### src/rtl/tw_core.sv
// tw_core: parametrised TD4-style CPU with FETCH/EXEC sequencing over a req/ack
// instruction bus, a carry flag, an output register and a small return stack.
module tw_core #(
  parameter int DATA_W      = 4,
  parameter int ADDR_W      = 4,
  parameter int STACK_DEPTH = 4
) (
  input  logic              clock,
  input  logic              reset,
  output logic [ADDR_W-1:0] iaddr,
  output logic              ireq,
  input  logic              iack,
  input  logic [DATA_W+3:0] idata,
  input  logic [DATA_W-1:0] in_port,
  output logic [DATA_W-1:0] out_port,
  output logic              out_valid,
  output logic              halted,
  output logic              fault
);

  localparam int SP_W  = $clog2(STACK_DEPTH + 1);
  localparam int IDX_W = (STACK_DEPTH > 1) ? $clog2(STACK_DEPTH) : 1;

  localparam logic [3:0] OP_ADD_AI = 4'b0000;
  localparam logic [3:0] OP_MOV_AB = 4'b0001;
  localparam logic [3:0] OP_IN_A   = 4'b0010;
  localparam logic [3:0] OP_MOV_AI = 4'b0011;
  localparam logic [3:0] OP_MOV_BA = 4'b0100;
  localparam logic [3:0] OP_ADD_BI = 4'b0101;
  localparam logic [3:0] OP_IN_B   = 4'b0110;
  localparam logic [3:0] OP_MOV_BI = 4'b0111;
  localparam logic [3:0] OP_CALL   = 4'b1000;
  localparam logic [3:0] OP_OUT_B  = 4'b1001;
  localparam logic [3:0] OP_RET    = 4'b1010;
  localparam logic [3:0] OP_OUT_I  = 4'b1011;
  localparam logic [3:0] OP_ADD_AB = 4'b1100;
  localparam logic [3:0] OP_HALT   = 4'b1101;
  localparam logic [3:0] OP_JNC    = 4'b1110;
  localparam logic [3:0] OP_JMP    = 4'b1111;

  typedef enum logic [1:0] {FETCH, EXEC, HALT} state_t;

  state_t            state;
  logic [ADDR_W-1:0] pc;
  logic [DATA_W-1:0] a;
  logic [DATA_W-1:0] b;
  logic              c;
  logic [SP_W-1:0]   sp;
  logic [DATA_W+3:0] ir;
  logic [ADDR_W-1:0] stack [STACK_DEPTH];

  logic [3:0]        op;
  logic [DATA_W-1:0] imm;
  logic [ADDR_W-1:0] pc_inc;
  logic [ADDR_W-1:0] imm_addr;
  logic [IDX_W-1:0]  push_idx;
  logic [IDX_W-1:0]  pop_idx;
  logic              can_push;
  logic              can_pop;
  logic [DATA_W:0]   sum_ai;
  logic [DATA_W:0]   sum_bi;
  logic [DATA_W:0]   sum_ab;

  function automatic logic [DATA_W:0] add_carry(input logic [DATA_W-1:0] x,
                                                input logic [DATA_W-1:0] y);
    return {1'b0, x} + {1'b0, y};
  endfunction

  function automatic logic [ADDR_W-1:0] to_addr(input logic [DATA_W-1:0] v);
    return ADDR_W'(v);
  endfunction

  assign op       = ir[DATA_W+3:DATA_W];
  assign imm      = ir[DATA_W-1:0];
  assign pc_inc   = pc + ADDR_W'(1);
  assign imm_addr = to_addr(imm);
  assign can_push = (sp < SP_W'(STACK_DEPTH));
  assign can_pop  = (sp != '0);
  // sp never exceeds STACK_DEPTH, so its low bits address the stack directly
  assign push_idx = sp[IDX_W-1:0];
  assign pop_idx  = sp[IDX_W-1:0] - IDX_W'(1);
  assign sum_ai   = add_carry(a, imm);
  assign sum_bi   = add_carry(b, imm);
  assign sum_ab   = add_carry(a, b);

  assign ireq  = (state == FETCH);
  assign iaddr = pc;

  always_ff @(posedge clock) begin
    if (state == FETCH && iack) ir <= idata;
  end

  always_ff @(posedge clock) begin
    if (state == EXEC && op == OP_CALL && can_push) stack[push_idx] <= pc_inc;
  end

  always_ff @(posedge clock or negedge reset) begin
    if (!reset) begin
      state     <= FETCH;
      pc        <= '0;
      a         <= '0;
      b         <= '0;
      c         <= 1'b0;
      sp        <= '0;
      out_port  <= '0;
      out_valid <= 1'b0;
      halted    <= 1'b0;
      fault     <= 1'b0;
    end else begin
      out_valid <= 1'b0;
      case (state)
        FETCH: if (iack) state <= EXEC;
        EXEC: begin
          state <= FETCH;
          pc    <= pc_inc;
          case (op)
            OP_ADD_AI: {c, a} <= sum_ai;
            OP_MOV_AB: a <= b;
            OP_IN_A:   a <= in_port;
            OP_MOV_AI: a <= imm;
            OP_MOV_BA: b <= a;
            OP_ADD_BI: {c, b} <= sum_bi;
            OP_IN_B:   b <= in_port;
            OP_MOV_BI: b <= imm;
            OP_CALL: begin
              if (can_push) begin
                sp <= sp + SP_W'(1);
                pc <= imm_addr;
              end else begin
                pc     <= pc;
                fault  <= 1'b1;
                halted <= 1'b1;
                state  <= HALT;
              end
            end
            OP_OUT_B: begin
              out_port  <= b;
              out_valid <= 1'b1;
            end
            OP_RET: begin
              if (can_pop) begin
                sp <= sp - SP_W'(1);
                pc <= stack[pop_idx];
              end else begin
                pc     <= pc;
                fault  <= 1'b1;
                halted <= 1'b1;
                state  <= HALT;
              end
            end
            OP_OUT_I: begin
              out_port  <= imm;
              out_valid <= 1'b1;
            end
            OP_ADD_AB: {c, a} <= sum_ab;
            OP_HALT: begin
              pc     <= pc;
              halted <= 1'b1;
              state  <= HALT;
            end
            OP_JNC: if (!c) pc <= imm_addr;
            OP_JMP: pc <= imm_addr;
            default: ;
          endcase
        end
        default: ;
      endcase
    end
  end

endmodule

### config.mk
export PLATFORM = asap7
export DESIGN_NAME = tw_core
export DESIGN_NICKNAME = d
export VERILOG_FILES = /design/src/rtl/tw_core.sv
export SDC_FILE = /design/constraint.sdc
export NUM_CORES = 1
export LEC_CHECK = 0
export BUFFER_PORTS_ARGS = -buffer_cell BUFx2_ASAP7_75t_R
export CELL_PAD_IN_SITES_DETAIL_PLACEMENT = 1
export CELL_PAD_IN_SITES_GLOBAL_PLACEMENT = 1
export CORE_MARGIN = 2
export CORE_UTILIZATION = 33
export CORNER = BC
export DETAILED_ROUTE_END_ITERATION = 10
export GPL_TIMING_DRIVEN = 0
export PLACE_DENSITY_LB_ADDON = 0.1
export SLEW_MARGIN = 20
export SYNTH_ARGS = -nofsm -noshare
export SYNTH_HDL_FRONTEND = slang
export SYNTH_SLANG_ARGS = --single-unit
### constraint.sdc
# times in ps, capacitances in fF
create_clock -name clock -period 250 [get_ports clock]
set_clock_uncertainty 20 [all_clocks]
set_input_delay 37.5 -clock clock [delete_from_list [all_inputs] [get_ports clock]]
set_output_delay 37.5 -clock clock [all_outputs]
set_load 3 [all_outputs]
==> flow_metrics.tcl, run 1 <==
set metrics [dict create \
    status "finished, final reports clean" \
    hold_violations 0 \
    worstSetupStartpoint "a[1]" \
    first_iter_violations 88 \
    synthTopCellsByArea "DFFASRHQNx1, DFFHQNx1, AO21x1" \
    grt_start_max_net_pins 26 \
    grt_usage 0.0528 \
    avgSynthCellArea_sq_um 0.129 \
    powerDensity_mw_per_mm2 40600 \
    via_per_inst 6.55 \
    layout_min_cycle_time_ps 244 \
    yosysWarnings 1 \
    post-route-drc-count 0 \
    coreArea_sq_um 139 \
    antenna_cells 0 \
    die_h_um 16.0 \
    syn_area_sq_um 47.8 \
    setup_tns_ps 0 \
    syn2layout_area_growth_pct 16.4 \
    fillers 893 \
    power_leakage_uw 0.0323 \
    cts_tree "done" \
    postRouteAntennaNets 0 \
    start_util 0.345 \
    port_buffers 26 \
    ys.flop_type "DFFASRHQNx1" \
    timing.slew.headroom 0.737 \
    setup_violations 0 \
    syn_inst 370 \
    rsz0062_at_grt "false" \
    cts_max_path_buffers 2 \
    cp.arrival_ps 257 \
    seqCellArea_sq_um 16.5 \
    ys_ff_latch 49 \
    ir_drop_uv 7410 \
    drive_above_1_share 0.391 \
    rows 43 \
    clkSlewWorstSetupHoldPaths_ps 21 \
    clock-sinks 49 \
    startpoint_type "flip-flop" \
    numCtsBuffers 5 \
    worst_pin_slew_ps 84.2 \
    hold_class "in -> async" \
    die_area_sq_um 257 \
    ys_async_sr_fraction 0.510 \
    ys_types 38 \
    die_w_um 16.0 \
    crit_required_ps 263 \
    cts_max_level 2 \
    yosysSeqAreaShare 0.345 \
    fin_nets 468 \
    clockRootBuffer "BUFx4" \
    fin_total_pwr_uw 2260 \
    clk_latency_ps 47 \
    report.final.slew_viol_count 0 \
    routedWlPerCell_um 2.09 \
    critPathKind "reg -> reg" \
    place.gp.congestion 0.557 \
    fin_util 0.402 \
    reg2reg_from "a[1]" \
    endpoint_kind "flip-flop" \
    drt_pass1_iterations 4 \
    grt_pass1_vias 3291 \
    crit_path_max_fanout 8 \
    synth.top_cell.area_share 0.198 \
    timing.fmax_mhz 4100 \
    overflow 0 \
    num_vias 3513 \
    period_share 0.976 \
    drt_wl_total_mm 1.12 \
    hpwl_um 844 \
    multi_input_comb_area_sq_um 26.9 \
    ios 27 \
    synth.largest_area_cell "DFFASRHQNx1" \
    maxCapViolCount 0 \
    grt_pass1_wl_mm 1.75 \
]
==> per-stage QoR <==
step / worst slack, ps / cell area, sq um / hold WS [ps] / instances
floorplan: 20.6 / 48.9 / 0.597 / 394
global placement: 7.82 / 53.3 / 16.3 / 506
detailed placement: 7.94 / 53.3 / 16.6 / 506
CTS: 3.88 / 55.4 / 3.01 / 533
global route: 3.97 / 55.7 / 2.61 / 536
finish: 6.01 / 55.7 / 3.57 / 536
==> cell families after synthesis <==
| kind of cell | count (synthesis) | synth area share |
|---|---|---|
| compound gates | 119 | 0.269 |
| buf+inv | 68 | 0.0927 |
| flops | 49 | 0.345 |
| xor+xnor | 17 | 0.0573 |
| fa+ha+maj | 8 | 0.0281 |
| other cells | 1 | 0.000915 |
| simple gates | 108 | 0.208 |
==> worst max-delay path, stage by stage (launching register included) <==
cell	delay (ps)
DFFASRHQNx1	70
OA211x2	43
OR3x1	28
MAJx2	23
OA222x2	22
NAND2x1	7
OA21x2	16
==> layout by cell type, fill, tap and decap left out, types with 3 or more instances in the layout <==
master	instances
BUFx3	15
AO22x1	3
MAJx2	4
DFFASRHQNx1	25
INVx1	37
BUFx6f	6
XOR2x2	3
AND3x1	12
OR3x1	6
AND4x1	3
AND2x2	20
AOI211x1	3
FAx1	4
OR2x2	6
OAI21x1	5
DFFHQNx1	24
AO21x1	53
OA211x2	14
BUFx2	55
NAND2x1	30
AO222x2	3
NOR2x1	24
OA21x2	18
INVx2	4
AO32x1	9
TIEHIx1	25
XNOR2x2	13
OA222x2	4
AO221x1	3
BUFx4	5
==> worst paths after layout <==
check                              endpoint  slack (ps)  depth (start not counted)
worst max-delay path                      c           6                          6
worst min-delay path                   a[1]           4                          3
worst max register to register            c           6                          6
worst min register to register  stack[2][1]          17                          1
max in group asynchronous       out_port[0]         187                          3
min in group clock                     b[2]           4                          3
==> cell usage after synthesis (9+ instances only) <==
master and instances:
AO21x1 53, INVx1 37, NAND2x1 30, DFFASRHQNx1 25, DFFHQNx1 24, NOR2x1 24
AND2x2 20, OA21x2 18, OA211x2 14, XNOR2x2 13, AND3x1 12, BUFx3 12
AO32x1 9, BUFx2 9
==> final cells by class <==
class	instances	area share
plain buffers	27	0.0464
clock buffers	6	0.0105
clock inverters	2	0.00314
inverters	41	0.0333
multi-input cells	252	0.482
flip-flops and latches	49	0.296
well taps	86	0.0450
tie cells	25	0.0196
repair buffers	48	0.0636
==> sequential cells by signal, summed over array words and instances (netlist names) <==
signal	count
stack	16
out_port	4
a	4
c	1
state	2
iaddr	4
sp	3
halted	1
ir	8
fault	1
out_valid	1
b	4
==> repair_timing <==
action / 4_1_cts / 5_1_grt
setup endpoints to repair: 0 / 1
hold endpoints to repair: 34 / 0
setup buffers: 0 / 3
gates resized for setup: 0 / 0
hold buffers: 19 / 0
==> power breakdown <==
| part | total, uW | internal, uW | leakage [uW] | switching, uW |
|---|---|---|---|---|
| sequential | 618 | 492 | 0.00628 | 126 |
| combinational | 1480 | 765 | 0.0255 | 712 |
| clock | 165 | 59.0 | 0.000554 | 106 |
| total | 2260 | 1320 | 0.0323 | 944 |
==> layer usage <==
| layer | GRT usage | vias up | routed length [um] |
|---|---|---|---|
| M7 | 0.00197 | - | 4 |
| M6 | 0 | 2 | 0 |
| M5 | 0.0109 | 2 | 16 |
| M4 | 0.0213 | 23 | 70 |
| M3 | 0.0969 | 121 | 503 |
| M2 | 0.127 | 1978 | 525 |
| M1 | - | 1387 | - |
No activity file was read; power rests on OpenSTA's default activity.
==> run 2: changes to the inputs <==
--- a/config.mk
+++ b/config.mk
@@ -13,7 +13,7 @@
 export CORNER = BC
 export DETAILED_ROUTE_END_ITERATION = 10
 export GPL_TIMING_DRIVEN = 0
-export PLACE_DENSITY_LB_ADDON = 0.1
+export PLACE_DENSITY = 0.61
 export SLEW_MARGIN = 20
 export SYNTH_ARGS = -nofsm -noshare
 export SYNTH_HDL_FRONTEND = slang
==> flow_metrics.tcl, run 2 (same netlist as run 1, synthesis figures left out) <==
set metrics [dict create \
    ios 27 \
    drt_pass1_iterations 3 \
    seq_power_share 0.269 \
    routedWlPerCell_um 2.05 \
    report.final.slew_viol_count 0 \
    cts_max_level 2 \
    critPathKind "reg -> reg" \
    first_iter_violations 70 \
    intPower_uw 1360 \
    worst_pin_slew_ps 87.8 \
    hpwl_um 820 \
    numCtsBuffers 5 \
    post_layout_nonfiller_instances 535 \
    startpoint_type "flip-flop" \
    grt_usage 0.0516 \
    final_common_cell "BUFx2" \
    drt_wl_total_mm 1.10 \
    fin_nets 467 \
    place.gp.congestion 0.559 \
    setup_tns_ps 0 \
    clk_latency_ps 47 \
    period_share 0.974 \
    port_buffers 26 \
    largest_register_ffs 16 \
    status "finished, final reports clean" \
    grt_pass1_vias 3285 \
    drive_above_1_share 0.390 \
    postRouteAntennaNets 0 \
    rsz0062_at_grt "false" \
    post-route-drc-count 0 \
    swShare 0.409 \
    power_leakage_uw 0.0327 \
    clkPwrFrac 0.096 \
    cts_tree "done" \
    rows 43 \
    mostFrequentLayoutCells "BUFx2, AO21x1, INVx1" \
    die_area_sq_um 257 \
    timing.fmax_mhz 4110 \
    start_util 0.345 \
    ir_drop_uv 7960 \
    timing.slew.headroom 0.726 \
    coreArea_sq_um 139 \
    hold_class "in -> async" \
    clkSlewWorstSetupHoldPaths_ps 23 \
    die_h_um 16.0 \
    hold_violations 0 \
    p_comb_frac 0.635 \
    via_per_inst 6.68 \
    clock-sinks 49 \
    grt_pass1_wl_mm 1.74 \
    clockRootBuffer "BUFx4" \
    cts_max_path_buffers 2 \
    overflow 0 \
    switching_power_uw 944 \
    largest-register "stack" \
    endpoint_kind "flip-flop" \
    antenna_cells 0 \
    cp.arrival_ps 257 \
    reg.largest.list "stack: 16 flops, ir: 8 flops" \
    dpl.cell_count 506 \
    grt_start_max_net_pins 26 \
    setup_violations 0 \
    fin_total_pwr_uw 2310 \
    maxCapViolCount 0 \
    die_w_um 16.0 \
    crit_path_max_fanout 7 \
    num_vias 3575 \
    powerDensity_mw_per_mm2 41100 \
    syn2layout_area_growth_pct 17.5 \
    layout_min_cycle_time_ps 244 \
    crit_required_ps 263 \
]
run 2: changes by cell type in the layout (fill, tap and decap cells not counted), sizes merged:
cell,previous run,this run
BUF,81,80
CKINVDC,0,1
INV,43,42
run 2: final cells by class:
class / count / area, sq um
plain buffers: 27 / 2.58
well taps: 86 / 2.51
fillers: 869 / 82.4
flip-flops and latches: 49 / 16.5
clock inverters: 2 / 0.423
multi-input cells: 252 / 26.9
repair buffers: 47 / 3.46
tie cells: 25 / 1.09
inverters: 41 / 1.85
clock buffers: 6 / 0.948
run 2: path summary, 6_finish.rpt:
path | endpoint | start | cells past startpoint | slack (ps)
worst max-delay path | a[3] | b[1] | 6 | 6
worst min-delay path | a[1] | reset | 3 | 3
worst max register to register | a[3] | b[1] | 6 | 6
worst min register to register | stack[2][1] | stack[2][1] | 1 | 18
max in group asynchronous | out_port[3] | reset | 3 | 185
min in group clock | b[2] | in_port[2] | 3 | 5
run 2: what timing repair did:
item | CTS | global route
setup buffers | 0 | 2
hold buffers | 19 | 0
endpoints found under the setup margin | 0 | 1
endpoints found under the hold margin | 34 | 0
gates resized for setup | 0 | 0
run 2: stage by stage:
step           hold slack, ps  worst slack (ps)  instance area (sq um)  utilization
6_report                 2.66              6.49                   56.2        0.406
3_3_place_gp             16.1              8.32                   53.3        0.384
3_5_place_dp             16.9              5.82                   53.3        0.384
5_1_grt                  2.76              2.37                   56.2        0.406
2_1_floorplan           0.597              20.6                   48.9            -
4_1_cts                  2.89              2.76                   56.0        0.404
run 2: per-layer routing:
layer	up-vias	GRT usage	routed length, um
M1	1384	-	-
M2	2014	0.126	489
M3	165	0.0927	486
M4	12	0.0232	105
M5	0	0.0103	14
M6	0	0	0
M7	-	0	0
run 2: critical path, stage by stage (launching register included):
cell and delay [ps]:
DFFASRHQNx1 70, OA211x2 44, OR3x2 29, XNOR2x1 13, OA21x2 19, AO221x1 17, OA21x2 16
run 2: power groups by stage:
stage / clock network [uW] / logic [uW] / registers [uW]
3_3_place_gp: 0 / 1440 / 633
2_1_floorplan: 0 / 1270 / 616
3_5_place_dp: 0 / 1450 / 635
6_report: 222 / 1460 / 620
5_1_grt: 235 / 1530 / 630
4_1_cts: 228 / 1460 / 623
